--- src/rtl/set_multi.sv ---
// set_multi: generalised circle-set candidate counter.
// Loads NCIRC circles, scans every grid point (1..GRID)^2, tests membership
// in each circle one (point, circle) pair per cycle, and counts the points
// whose masked membership vector satisfies the selected set operation.
module set_multi #(
  parameter int NCIRC = 4,
  parameter int GRID  = 8,
  parameter int CW    = 4,
  parameter int KW    = 3,
  parameter int CNT_W = 7
) (
  input  logic                    clk,
  input  logic                    rst,
  input  logic                    en,
  input  logic [NCIRC*2*CW-1:0]   central,
  input  logic [NCIRC*CW-1:0]     radius,
  input  logic [1:0]              mode,
  input  logic [NCIRC-1:0]        mask,
  input  logic [KW-1:0]           k,
  output logic                    busy,
  output logic                    valid,
  output logic [CNT_W-1:0]        candidate
);

  localparam int CIW = (NCIRC > 1) ? $clog2(NCIRC) : 1;
  localparam int SW  = 2 * CW + 3;

  typedef enum logic [1:0] {IDLE = 2'd0, SCAN = 2'd1, DONE = 2'd2} state_t;

  state_t state, state_nxt;

  logic [NCIRC*2*CW-1:0] central_q;
  logic [NCIRC*CW-1:0]   radius_q;
  logic [1:0]            mode_q;
  logic [NCIRC-1:0]      mask_q;
  logic [KW-1:0]         k_q;

  logic [CW-1:0]         px, py;
  logic [CIW-1:0]        ci;
  logic [NCIRC-1:0]      hit_q;

  logic [CW-1:0]         cx [NCIRC];
  logic [CW-1:0]         cy [NCIRC];
  logic [CW-1:0]         cr [NCIRC];

  logic [SW-1:0]         sum;
  logic [2*CW-1:0]       rr;
  logic                  hit;
  logic [NCIRC-1:0]      v_raw, v;
  logic                  last_ci, last_pair, accept, match;

  // Squared distance along one axis; the difference needs a sign bit, the
  // square is never negative so it is returned as an unsigned value.
  function automatic logic [2*CW+1:0] sq_diff(input logic [CW-1:0] p,
                                               input logic [CW-1:0] c);
    logic signed [CW:0]     d;
    logic signed [2*CW+1:0] d2;
    d  = $signed({1'b0, p}) - $signed({1'b0, c});
    d2 = d * d;
    return d2;
  endfunction

  function automatic logic [KW-1:0] popcount(input logic [NCIRC-1:0] bits);
    logic [KW-1:0] cnt;
    cnt = '0;
    for (int i = 0; i < NCIRC; i++) cnt = cnt + KW'(bits[i]);
    return cnt;
  endfunction

  // Set-operation test on the masked vector; an empty mask never counts.
  function automatic logic set_match(input logic [NCIRC-1:0] vec,
                                     input logic [NCIRC-1:0] msk,
                                     input logic [1:0]       md,
                                     input logic [KW-1:0]    kk);
    logic ok;
    case (md)
      2'b00:   ok = (vec == msk);
      2'b01:   ok = |vec;
      2'b10:   ok = ^vec;
      default: ok = (popcount(vec) == kk);
    endcase
    return ok & (|msk);
  endfunction

  for (genvar g = 0; g < NCIRC; g++) begin : g_unpack
    assign cx[g] = central_q[(NCIRC-g)*2*CW-1 -: CW];
    assign cy[g] = central_q[(NCIRC-g)*2*CW-CW-1 -: CW];
    assign cr[g] = radius_q[(NCIRC-g)*CW-1 -: CW];
  end

  assign accept    = (state == IDLE) && en;
  assign last_ci   = (ci == CIW'(NCIRC - 1));
  assign last_pair = last_ci && (px == CW'(GRID)) && (py == CW'(GRID));

  // Membership test for the current (point, circle) pair.
  always_comb begin
    sum = {1'b0, sq_diff(px, cx[ci])} + {1'b0, sq_diff(py, cy[ci])};
    rr  = cr[ci] * cr[ci];
    hit = (sum <= {3'b000, rr});
  end

  // Membership vector: stored hits for earlier circles, live hit for this one.
  always_comb begin
    v_raw = '0;
    for (int i = 0; i < NCIRC; i++) v_raw[i] = (CIW'(i) == ci) ? hit : hit_q[i];
    v     = v_raw & mask_q;
    match = set_match(v, mask_q, mode_q, k_q);
  end

  // State register.
  always_ff @(posedge clk or negedge rst) begin
    if (!rst) state <= IDLE;
    else      state <= state_nxt;
  end

  // Next-state logic.
  always_comb begin
    state_nxt = state;
    case (state)
      IDLE:    if (en) state_nxt = SCAN;
      SCAN:    if (last_pair) state_nxt = DONE;
      DONE:    state_nxt = IDLE;
      default: state_nxt = IDLE;
    endcase
  end

  // Status outputs decoded from state.
  always_comb begin
    busy  = (state == SCAN);
    valid = (state == DONE);
  end

  // Configuration capture at the accept edge only.
  always_ff @(posedge clk or negedge rst) begin
    if (!rst) begin
      central_q <= '0;
      radius_q  <= '0;
      mode_q    <= '0;
      mask_q    <= '0;
      k_q       <= '0;
    end else if (accept) begin
      central_q <= central;
      radius_q  <= radius;
      mode_q    <= mode;
      mask_q    <= mask;
      k_q       <= k;
    end
  end

  // Scan counters, hit vector and candidate accumulation.
  always_ff @(posedge clk or negedge rst) begin
    if (!rst) begin
      px        <= '0;
      py        <= '0;
      ci        <= '0;
      hit_q     <= '0;
      candidate <= '0;
    end else if (accept) begin
      px        <= CW'(1);
      py        <= CW'(1);
      ci        <= '0;
      hit_q     <= '0;
      candidate <= '0;
    end else if (state == SCAN) begin
      hit_q[ci] <= hit;
      if (last_ci) begin
        ci <= '0;
        if (match) candidate <= candidate + CNT_W'(1);
        if (px == CW'(GRID)) begin
          px <= CW'(1);
          py <= py + CW'(1);
        end else begin
          px <= px + CW'(1);
        end
      end else begin
        ci <= ci + CIW'(1);
      end
    end
  end

endmodule

--- config.mk ---
export PLATFORM = asap7
export DESIGN_NAME = set_multi
export DESIGN_NICKNAME = d
export VERILOG_FILES = /design/src/rtl/set_multi.sv
export SDC_FILE = /design/constraint.sdc
export NUM_CORES = 1
export LEC_CHECK = 0
export BUFFER_PORTS_ARGS = -buffer_cell BUFx4_ASAP7_75t_R
export CAP_MARGIN = 20
export CORE_MARGIN = 1.2
export CORE_UTILIZATION = 49
export CORNER = WC
export DETAILED_ROUTE_END_ITERATION = 10
export HOLD_SLACK_MARGIN = 6.0
export PLACE_DENSITY = 0.82
export SYNTH_ARGS = -nofsm -noshare
export SYNTH_HDL_FRONTEND = slang
export SYNTH_SLANG_ARGS = --single-unit
--- constraint.sdc ---
# times in ps, capacitances in fF
create_clock -name clk -period 1900 [get_ports clk]
set_clock_uncertainty 10 [all_clocks]
set_input_delay 285 -clock clk [delete_from_list [all_inputs] [get_ports clk]]
set_output_delay 285 -clock clk [all_outputs]
set_load 1 [all_outputs]
== Word-level counts from Yosys, hierarchy flattened ==
Index checks and enable logic that the tools add are counted.

* Bits in registers: 80
* Word-level logic and storage cells: 100

* Reduce and logical (&&, ||, !) cells: 18
* $lt $le $gt $ge: 4
* Bitwise operators: 3
* Equal/unequal tests: 14
* $mul: 3
* $add $sub $neg: 10
* Muxes and demuxes: 37

{| class="wikitable"
|+ Operator list
! operator !! count
|-
| 4-bit 2-to-1 mux || 16
|-
| 7-bit 2-to-1 mux || 4
|-
| 4-bit binary-select mux with 2-bit select || 3
|-
| 5-bit by 5-bit multiplier with 10-bit output || 2
|-
| 10-bit by 10-bit adder with 11-bit output || 1
|-
| 11-bit by 8-bit less-or-equal comparator with 1-bit output || 1
|-
| 2-bit 2-to-1 mux || 5
|-
| 4-bit by 4-bit subtractor with 5-bit output || 2
|-
| 4-bit by 1-bit adder with 4-bit output (second input constant) || 2
|-
| 4-bit equality test (second input constant) || 2
|-
| 4-bit by 4-bit multiplier with 8-bit output || 1
|-
| 2-bit nonzero test || 4
|-
| 4-bit OR reduction || 2
|-
| 7-bit by 1-bit adder with 7-bit output (second input constant) || 1
|-
| 2-bit equality test (second input constant) || 3
|-
| 2-bit zero test || 3
|-
| 3-bit AND reduction || 2
|-
| 1-bit 2-to-1 mux || 5
|-
| 4-bit AND || 1
|-
| 4-bit bitwise mux || 1
|-
| 2-bit by 1-bit equality test with 1-bit output (second input constant) || 2
|-
| 2-bit equality test (first input constant) || 2
|-
| 4-bit equality test || 1
|-
| 1-bit logical AND || 4
|-
| other kinds (18) || 19
|}

== Logic depth before layout (Yosys ltp) ==
Gate-level depths: netlist of run 1.

* Word-level depth: 20
* Gate-level depth with buffers: 39
* Gate-level depth less buffers: 34

== Least setup slack after synthesis of run 1 ==
OpenSTA, ideal clock, no wires.

* Path type: reg2reg
* From: register ci[1]
* To: register candidate[1]
* Library setup time: 33.9 ps
* Stages on the path, launching flop included: 37
* Setup slack: -134.1 ps
* Data arrival time: 1990.2 ps
* Clock period less this slack: 2034.1 ps
* Cell sequence: DFFASRHQNx1 > BUFx12f > BUFx3 > OA211x2 > OAI21x1 > INVx1 > FAx1 > INVx1 > FAx1 > XNOR2x2 > XNOR2x2 > BUFx2 > AND2x2 > MAJx2 > FAx1 > XOR2x2 > XNOR2x2 > AO32x1 > AO32x1 > AND2x2 > XOR2x2 > FAx1 > INVx1 > FAx1 > AO21x1 > BUFx2 > OR4x1 > OA21x2 > OA31x2 > FAx1 > INVx1 > XNOR2x2 > OA211x2 > AOI221x1 > BUFx6f > AND4x1 > AO21x2

* Cells in the longest elaborated chain, start to end: 18

{| class="wikitable"
|+ RTL lines
! what !! line !! text
|-
| start, declared || 39 || <nowiki>logic [CIW-1:0] ci;</nowiki>
|-
| start signal, assigned || 176 || <nowiki>ci <= ci + CIW'(1);</nowiki>
|-
| 2-bit inverter with 3-bit output (implied by the code) || 97, 98 ||
|-
| 4-bit binary-select mux with 2-bit select || 97 || <nowiki>sum = {1'b0, sq_diff(px, cx[ci])} + {1'b0, sq_diff(py, cy[ci])};</nowiki>
|-
| 4-bit 2-to-1 mux (implied by the code) (2 in series) || 97 ||
|-
| 4-bit by 4-bit subtractor with 5-bit output || 58 || <nowiki>d = $signed({1'b0, p}) - $signed({1'b0, c});</nowiki>
|-
| 5-bit by 5-bit multiplier with 10-bit output || 59 || <nowiki>d2 = d * d;</nowiki>
|-
| 10-bit by 10-bit adder with 11-bit output || 97 ||
|-
| 11-bit by 8-bit less-or-equal comparator with 1-bit output || 99 || <nowiki>hit = (sum <= {3'b000, rr});</nowiki>
|-
| 1-bit 2-to-1 mux || 105 || <nowiki>for (int i = 0; i < NCIRC; i++) v_raw[i] = (CIW'(i) == ci) ? hit : hit_q[i];</nowiki>
|-
| 4-bit AND || 106 || <nowiki>v = v_raw & mask_q;</nowiki>
|-
| 1-bit by 1-bit adder with 2-bit output || 66 || <nowiki>for (int i = 0; i < NCIRC; i++) cnt = cnt + KW'(bits[i]);</nowiki>
|-
| 2-bit by 1-bit adder with 3-bit output || 66 ||
|-
| 3-bit by 1-bit adder with 3-bit output || 66 ||
|-
| 3-bit equality test || 80 || <nowiki>default: ok = (popcount(vec) == kk);</nowiki>
|-
| 1-bit case mux with 3 select lines || 76 || <nowiki>case (md)</nowiki>
|-
| 1-bit AND || 82 || <nowiki>return ok & (|msk);</nowiki>
|-
| 2-bit nonzero test (no line) || -- ||
|-
| 3-bit AND reduction (no line) (*) || -- ||
|-
| end signal, assigned || 168 || <nowiki>if (match) candidate <= candidate + CNT_W'(1);</nowiki>
|-
| end, declared || 22 || <nowiki>output logic [CNT_W-1:0] candidate</nowiki>
|}

Mark *: on every way between the ends. The rest lies on a longest branch, timed or not. The select of a mux whose other input is x is not followed.
A chain may end at the register's enable or synchronous reset.

== Worst setup path in the final report of run 1 ==
* From: register ci[0]
* To: register candidate[1]

The elaborated chain is that of the path after synthesis.

==> results.cfg, run 1 <==
[min_path]
hp-class = reg2reg
min_to = candidate[0]$_DFFE_PN0P_
min_from = candidate[0]$_DFFE_PN0P_
hold_path_depth = 1

[worst_setup_path]
crit_top_cell = FAx1
r2r_start = ci[0]$_DFFE_PN0P_
cp-start-kind = flip-flop
r2r_slack_ps = 55
critPathKind = reg2reg
r2r_cells = 33
arrival_ps = 1907
crit_path_top_delay_cell = FAx1
max_stage_delay_ps = 117
endpoint_kind = flip-flop
r2r_end = candidate[1]$_DFFE_PN0P_
cp_max_fo = 13
critPathRequiredTime_ps = 1962

[synthesis]
ys_seq_area_share_pct = 34.61
synthArstFlopShare_pct = 100.0
yosys.cell_count.top_type = AO21x1
synth_top_area_share_pct = 34.61
ys_warn_count = 1
synth_area_per_cell_um2 = 0.1294
synth-main-ff-cell = DFFASRHQNx1
ys_ff_latch = 80
synth_area_leaders = DFFASRHQNx1 35%, AO21x1 8.8%, AND2x2 5.7%
synth.distinct_cells = 39
synth_area_um2 = 87.61
synth_cells = 677
yosys-top-cells-count = 88 x AO21x1, 80 x DFFASRHQNx1, 76 x INVx1
synth_top_area_cell = DFFASRHQNx1

[power]
p_leak_nw = 1342
peakVddDrop_v = 0.0002848
powerDensity_nw_per_um2 = 586.6

[route]
dr.pass1.iters = 4
avgRoutedWirePerCell_um = 1.820
drc = 0
wl_um = 1658
drtIter0Drc = 238
vias = 6448
viasPerCell = 7.078
antenna_left = 0

[grt]
first_global_vias = 5952
grt_busiest_layer = M2
grt-ovfl-total = 0
grt_max_degree = 91
gr-usage-all-layers_pct = 8.336
grtUsagem4_pct = 1.996
grt_pass1_wl_um = 2753
m3_usage_pct = 16.25
grtUsagem2_pct = 19.76

[timing]
worst_pin_slew_ps = 288.1
rsz0062_at_grt = false
setup_viol = 0
period_share_pct = 97.11
drv_slew = 0
fmax_ghz = 0.5420
hold_viol_final = 0
post-route-min-period_ps = 1845
holdWs_ps = 88.95
slew_headroom_pct = 9.954

[run_status]
status = complete, no violations

[clock_tree]
clk_latency_ps = 96
cts-htree-levels = 3
cts_hold_buffers = 0
tritoncts = done
clk_pin_slew_ps = 39
clockBufferDepth = 2
clock-sinks = 80
cts_buffers = 9
cts_root_buf = BUFx4

[floorplan]
core_um2 = 172.2
rows = 48
die_width_um = 15.77
ios = 69
initial_core_util_pct = 50.89
die_y_um = 15.77
die_area_um2 = 248.7

[layout]
instances_no_fill = 911
drive_gt1_share_pct = 34.23
area_delta_synth_final_pct = 14.78
final_nets = 880
nFillCells = 869
final-seq-area_um2 = 30.33
multi_input_area_um2 = 50.29
antenna_cells = 0

[placement]
gp_congestion = 0.5768
portBuffers = 68
place_hpwl_um = 1267
dp_cells = 893

[flow_run]
max_cap_violations = 0
[per-stage QoR]
stage,setup WS (ps),instance area [um^2],total power (W),setup TNS (ps),utilization (%)
detailed placement,-21.95,98.46,0.00003301,-57.79,57.19
global route,7.380,100.6,0.00006052,0,58.41
CTS,8.223,100.4,0.00005912,0,58.34
global placement,-1.218,98.46,0.00003298,-2.214,57.19
finish,54.88,100.6,0.00005899,0,58.41
floorplan,-74.19,91.40,0.00002967,-440.4,-
[routing by layer]
metal / routed length, um / up-vias
M7: 0 / -
M6: 0 / 0
M5: 62 / 0
M4: 179 / 58
M3: 802 / 429
M2: 614 / 3503
M1: - / 2458
[where the power goes]
| group | internal, W | switching, W | total [W] |
|---|---|---|---|
| Clock | 0.0000123 | 0.0000145 | 0.0000268 |
| Combinational | 0.00000226 | 0.00000204 | 0.00000542 |
| Sequential | 0.0000265 | 0.0000000413 | 0.0000268 |
[cells by family after synthesis]
family | count (synthesis) | share of synthesized area (%)
xor gates and xnor gates | 30 | 5.492
other | 1 | 0.04993
AOI/OAI and AO/OA | 209 | 25.81
and+or+nand+nor | 218 | 22.35
DFF | 80 | 34.61
buffers and inverters | 120 | 8.005
adders and majority gates | 19 | 3.678
[worst max-delay path by stage]
stage	from	to	slack [ps]	depth (start not counted)
floorplan	ci[1]$_DFFE_PN0P_	candidate[1]$_DFFE_PN0P_	-74	37
global placement	ci[1]$_DFFE_PN0P_	candidate[5]$_DFFE_PN0P_	-1	31
detailed placement	ci[1]$_DFFE_PN0P_	candidate[5]$_DFFE_PN0P_	-22	31
CTS	ci[1]$_DFFE_PN0P_	candidate[5]$_DFFE_PN0P_	8	32
global route	ci[0]$_DFFE_PN0P_	candidate[5]$_DFFE_PN0P_	7	33
finish	ci[0]$_DFFE_PN0P_	candidate[1]$_DFFE_PN0P_	55	33
[cells in the final DEF, fill, tap and decap left out, drive strengths merged, types with 21 or more instances in the layout]
master | synthesis | routed
AO21 | 90 | 90
TIEHI | 1 | 80
AND2 | 57 | 57
XNOR2 | 21 | 21
BUF | 44 | 99
OR3 | 26 | 26
OAI21 | 24 | 24
INV | 76 | 80
OA21 | 32 | 32
NAND2 | 46 | 46
DFFASRHQN | 80 | 80
NOR2 | 42 | 42
OA211 | 29 | 29
[worst max-delay path: cells and delay by family (launching register included)]
kind                       cells  cell delay (ps)
DFF                            1              107
AOI/OAI and AO/OA              9              432
adders and majority gates      7              447
xor gates and xnor gates       6              341
buffers and inverters          6              237
and+or+nand+nor                5              240
[cell type report]
class / count / area share, %
tap: 96 / 2.784
timing repair buffer: 87 / 8.380
sequential: 80 / 30.16
clock buffer: 12 / 1.464
inverter: 76 / 3.306
tie: 80 / 3.480
multi-input combinational: 476 / 50.01
clock inverter: 4 / 0.4205
[what timing repair did]
action / in CTS / in global routing
setup buffers: 1 / 1
pin swaps: 1 / 1
endpoints found under the setup margin: 7 / 7
resized for setup: 0 / 3
[flip-flops by register name, indices dropped and copies added (netlist names), 3 cells and up]
register / count
central_q: 32
cr: 16
candidate: 7
hit_q: 4
mask_q: 4
px: 4
py: 4
k_q: 3
Power figures use the tool's default switching activity.
==> inputs of run 2 (changes only) <==
--- a/config.mk
+++ b/config.mk
@@ -12,7 +12,7 @@
 export CORNER = WC
 export DETAILED_ROUTE_END_ITERATION = 10
 export HOLD_SLACK_MARGIN = 6.0
-export PLACE_DENSITY = 0.82
+export PLACE_DENSITY = 0.8
 export SYNTH_ARGS = -nofsm -noshare
 export SYNTH_HDL_FRONTEND = slang
 export SYNTH_SLANG_ARGS = --single-unit
==> run 2 against run 1 <==
Effect of this change:
- sequential share of layout area about the same
- clock-buffer cell count grew 1
- wire length decreased by 1.0%
- final cell count increased by 0.22%
- largest power group unchanged
- register-to-register slack improved by 19 ps
- maximum frequency up 1.0%
- sequential power about the same
- critical path depth grew 1
- setup slack improved by 19 ps
- global-route usage is 0.19 points lower
- sequential cell count unchanged
==> results.cfg, run 2 (synthesized netlist as in run 1, its figures left out) <==
[layout]
final_common_cell = AO21x1
largest_reg_flops = 32
nFillCells = 902
final_cell_mix = 87 x AO21x1, 80 x DFFASRHQNx1, 80 x TIEHIx1
antenna_cells = 0
final_nets = 882
drive_gt1_share_pct = 34.52
largest-register = central_q
area_delta_synth_final_pct = 14.96

[worst_setup_path]
crit_path_top_delay_cell = FAx1
crit_top_cell = FAx1
r2r_cells = 34
cp-start-kind = flip-flop
cp_max_fo = 13
max_stage_delay_ps = 120
arrival_ps = 1881
endpoint_kind = flip-flop
cp.depth = 34
crit_buf_inv = 7
critPathTopFamily = compound AO/OA/AOI/OAI gates
critPathKind = reg2reg
critPathRequiredTime_ps = 1955

[route]
vias = 6394
viasPerCell = 7.003
antenna_left = 0
avgRoutedWirePerCell_um = 1.797
wl_um = 1641
drc = 0
drtIter0Drc = 236
dr.pass1.iters = 4

[clock_tree]
clockBufferDepth = 2
cts_root_buf = BUFx4
clk_latency_ps = 94
clock-sinks = 80
cts_buffers = 9
clk_pin_slew_ps = 36
cts_hold_buffers = 0
cts-htree-levels = 3
tritoncts = done

[timing]
worst_pin_slew_ps = 264.0
post-route-min-period_ps = 1827
period_share_pct = 96.14
fmax_ghz = 0.5475
slew_headroom_pct = 17.50
holdWs_ps = 90.32
drv_slew = 0
setup_viol = 0
hold_viol_final = 0

[floorplan]
die_area_um2 = 248.7
initial_core_util_pct = 50.89
rows = 48
die_y_um = 15.77
core_um2 = 172.2
die_width_um = 15.77
ios = 69

[grt]
first_global_vias = 5731
grt_pass1_wl_um = 2700
gr-usage-all-layers_pct = 8.148
grt-ovfl-total = 0
grt_max_degree = 82

[power]
p_total_w = 0.00005805
p_leak_nw = 1347
powerDensity_nw_per_um2 = 576.4
peakVddDrop_v = 0.0003214

[placement]
place_hpwl_um = 1264
portBuffers = 68
gp_congestion = 0.5973

[flow_run]
max_cap_violations = 0

[min_path]
hp-class = reg2reg
hold_path_depth = 1

[run_status]
status = complete, no violations
[run 2: final timing paths]
check,startpoint,to,slack [ps]
worst min-delay path,candidate[0]$_DFFE_PN0P_,candidate[0]$_DFFE_PN0P_,90
worst min register to register,candidate[0]$_DFFE_PN0P_,candidate[0]$_DFFE_PN0P_,90
worst max register to register,ci[0]$_DFFE_PN0P_,candidate[1]$_DFFE_PN0P_,73
max in group asynchronous,rst,central_q[30]$_DFFE_PN0P_,1493
worst max-delay path,ci[0]$_DFFE_PN0P_,candidate[1]$_DFFE_PN0P_,73
min in group asynchronous,rst,candidate[6]$_DFFE_PN0P_,211
[run 2: per-stage QoR]
| step | instance area (um^2) | cells | setup slack [ps] | util (%) | TNS [ps] |
|---|---|---|---|---|---|
| after global routing | 100.7 | 913 | -0.9222 | 58.50 | -1.023 |
| final | 100.7 | 913 | 73.42 | 58.50 | 0 |
| after CTS | 100.5 | 910 | 2.001 | 58.36 | 0 |
| after floorplan | 91.40 | 756 | -74.19 | - | -440.4 |
| after detailed placement | 98.39 | 892 | -49.41 | 57.15 | -241.9 |
| after global placement | 98.39 | 892 | -12.43 | 57.15 | -24.61 |
[run 2: where the power goes]
group | switching, W | internal (W) | leakage, nW
clock | 0.0000132 | 0.0000125 | 31.8
combinational | 0.00000204 | 0.00000226 | 1130
sequential | 0.0000000429 | 0.0000266 | 190
[run 2: layout make-up]
class	instances	area (um^2)	share of cell area, %
Tie cell	80	3.499	3.474
Timing Repair Buffer	89	8.631	8.570
Multi-Input combinational cell	476	50.30	49.94
Clock buffer	13	1.575	1.563
Clock inverter	3	0.2624	0.2606
Sequential cell	80	30.33	30.11
Inverter	76	3.324	3.301
Tap cell	96	2.799	2.779
[run 2: metal layers]
| metal | vias to the layer above | routed length, um | track usage (%) |
|---|---|---|---|
| M2 | 3460 | 625 | 20.07 |
| M6 | 0 | 0 | 0 |
| M7 | - | 0 | 0 |
| M5 | 0 | 49 | 1.813 |
| M4 | 50 | 182 | 2.234 |
| M3 | 422 | 783 | 15.74 |
| M1 | 2462 | - | - |
[run 2: repair_timing]
action | in CTS | in global routing
gates resized for setup | 1 | 2
setup buffers | 2 | 3
setup endpoints to repair | 7 | 7
pin swaps | 1 | 3
==> inputs of run 3 (changes only) <==
--- a/config.mk
+++ b/config.mk
@@ -5,14 +5,17 @@
 export SDC_FILE = /design/constraint.sdc
 export NUM_CORES = 1
 export LEC_CHECK = 0
+export ABC_AREA = 1
 export BUFFER_PORTS_ARGS = -buffer_cell BUFx4_ASAP7_75t_R
 export CAP_MARGIN = 20
+export CELL_PAD_IN_SITES_DETAIL_PLACEMENT = 0
+export CELL_PAD_IN_SITES_GLOBAL_PLACEMENT = 1
 export CORE_MARGIN = 1.2
-export CORE_UTILIZATION = 49
+export CORE_UTILIZATION = 43
 export CORNER = WC
 export DETAILED_ROUTE_END_ITERATION = 10
 export HOLD_SLACK_MARGIN = 6.0
-export PLACE_DENSITY = 0.8
+export PLACE_DENSITY = 0.85
 export SYNTH_ARGS = -nofsm -noshare
 export SYNTH_HDL_FRONTEND = slang
 export SYNTH_SLANG_ARGS = --single-unit
==> run 3 against run 2 <==
Effect of this change:
- critical path depth rose by 4
- clock-buffer cell count fell by 3
- sequential share of layout area fell by 2.0 points
- sequential cell count did not move
- maximum frequency rose by 1.8%
- register-to-register slack improved by 32 ps
- synthesized cell count rose by 11%
- non-clock buffer count fell by 4
- wire length rose by 3.7%
- first-iteration DRC count fell by 33%
- via count fell by 0.44%
- critical path type unchanged
- largest cell class unchanged
==> results.cfg, run 3 <==
[layout]
drive_gt1_share_pct = 22.65
instances_no_fill = 1000
largest_reg_flops = 32
final_cell_mix = 133 x NOR2x1, 109 x INVx1, 80 x DFFASRHQNx1, 80 x TIEHIx1, 79 x AO21x1
area_delta_synth_final_pct = 13.93
final_nets = 958
largest-register = central_q
antenna_cells = 0
stdcell_area_um2 = 108.0
final_common_cell = NOR2x1
nFillCells = 1187

[min_path]
hp-class = reg2reg

[worst_setup_path]
arrival_ps = 1852
crit_path_top_delay_cell = DFFASRHQNx1
cp_max_fo = 8
endpoint_kind = flip-flop
crit_buf_inv = 9
crit_top_cell = INVx1
critPathTopFamily = adder cells
critPathKind = reg2reg
critPathRequiredTime_ps = 1957
cp-start-kind = flip-flop
max_stage_delay_ps = 122

[floorplan]
die_area_um2 = 297.6
die_y_um = 17.25
core_um2 = 215.7
die_width_um = 17.25
ios = 69
initial_core_util_pct = 43.96
rows = 54

[grt]
grt_pass1_wl_um = 2827
grt-ovfl-total = 0
grt_max_degree = 94
gr-usage-all-layers_pct = 7.062
first_global_vias = 5935

[timing]
fin_tns_setup_ps = 0
post-route-min-period_ps = 1795
holdWs_ps = 93.02
hold_viol_final = 0
fmax_ghz = 0.5572
drv_slew = 0
slew_headroom_pct = 6.642
rsz0062_at_grt = false
setup_viol = 0
period_share_pct = 94.45
worst_pin_slew_ps = 298.7

[placement]
gp_congestion = 0.5676
dp_cells = 977
place_hpwl_um = 1362
portBuffers = 68
dpl_cell_area_um2 = 105.3

[synthesis]
synth_top_area_cell = DFFASRHQNx1
synth.distinct_cells = 41
synth-main-ff-cell = DFFASRHQNx1
synth_cells = 750
ys_warn_count = 1
ys_ff_latch = 80
yosys.cell_count.top_type = NOR2x1
synth_area_um2 = 94.83
synth_top_area_share_pct = 31.98
synth_area_leaders = DFFASRHQNx1 32%, NOR2x1 12%, AO21x1 7.3%
yosys-top-cells-count = 133 x NOR2x1, 109 x INVx1, 80 x DFFASRHQNx1
synthArstFlopShare_pct = 100.0
ys_seq_area_share_pct = 31.98
synth_area_per_cell_um2 = 0.1264

[run_status]
status = complete, no violations

[route]
avgRoutedWirePerCell_um = 1.702
antenna_left = 0
vias = 6366
viasPerCell = 6.366
m4_length_um = 126
drtIter0Drc = 158
wl_um = 1702
drc = 0
wirelength_m2_um = 691
dr.pass1.iters = 4
wl_m3_um = 847

[clock_tree]
clk_latency_ps = 95
tritoncts = done
clock-sinks = 80
clk_pin_slew_ps = 41
cts_hold_buffers = 0
cts_buffers = 9
clockBufferDepth = 2
cts_root_buf = BUFx4
cts-htree-levels = 3

[flow_run]
max_cap_violations = 0
## run 3: changes by cell type in the layout (fill, tap and decap cells not counted), moves of 20 or more
cell	delta
AND2x2	-35
OA211x2	-27
NOR2x1	+91
AOI21x1	+30
INVx1	+33
OAI21x1	+20
## run 3: what timing repair did
item,CTS,global route
pin swaps,1,3
setup endpoints to repair,7,7
gates resized for setup,0,2
setup buffers,1,7
## run 3: final timing paths
check | startpoint | endpoint | slack (ps) | cells past startpoint
max in group asynchronous | rst | central_q[5]$_DFFE_PN0P_ | 1464 | 2
min in group asynchronous | rst | mode_q[1]$_DFFE_PN0P_ | 205 | 1
worst min-delay path | hit_q[2]$_DFFE_PN0P_ | hit_q[2]$_DFFE_PN0P_ | 93 | 2
worst min register to register | hit_q[2]$_DFFE_PN0P_ | hit_q[2]$_DFFE_PN0P_ | 93 | 2
worst max-delay path | ci[0]$_DFFE_PN0P_ | candidate[0]$_DFFE_PN0P_ | 105 | 38
worst max register to register | ci[0]$_DFFE_PN0P_ | candidate[0]$_DFFE_PN0P_ | 105 | 38
## run 3: per-layer routing
| metal | track usage, % | vias up | share of wire, % |
|---|---|---|---|
| M1 | - | 2559 | - |
| M2 | 17.29 | 3510 | 41 |
| M3 | 14.06 | 256 | 50 |
| M4 | 1.472 | 41 | 7.4 |
| M5 | 1.525 | 0 | 2.1 |
| M6 | 0 | 0 | 0 |
| M7 | 0 | - | 0 |
## run 3: kinds of logic (layout without fill, tap and decap cells)
kind of cell             after synthesis  count (layout)  share of synthesized area, %
adder cells (fa/ha/maj)               14              14                         2.706
other                                  1              80                       0.04613
flip-flops                            80              80                         31.98
AO/OA/AOI/OAI                        196             196                         21.91
buffers and inverters                153             216                         9.671
AND/OR/NAND/NOR                      277             277                         28.77
XOR/XNOR                              29              29                         4.920
## run 3: worst min-delay path: cells and delay by family (launching register included)
family | cells | cell delay (ps)
AOI/OAI and AO/OA | 1 | 30
buffers and inverters | 1 | 17
DFF | 1 | 83
## run 3: layout make-up
type / instances / area (um^2) / share of cell area [%]
clock buffers: 10 / 1.123 / 1.039
flip-flops and latches: 80 / 30.33 / 28.07
inverters: 116 / 5.351 / 4.953
well taps: 108 / 3.149 / 2.915
repair buffers: 85 / 8.427 / 7.800
tie cells: 80 / 3.499 / 3.239
multi-input cells: 516 / 55.29 / 51.17
clock inverters: 5 / 0.8748 / 0.8097
## run 3: stage by stage
stage / setup slack (ps) / util [%]
final: 105.4 / 50.08
after global routing: 8.570 / 50.08
after CTS: 6.612 / 49.78
after detailed placement: -14.11 / 48.82
after global placement: 14.54 / 48.82
after floorplan: 162.9 / -
Power of run 3 is left out: the tool's default activity adds up to more than one toggle a clock period on the data nets, which glitch-free logic cannot reach.
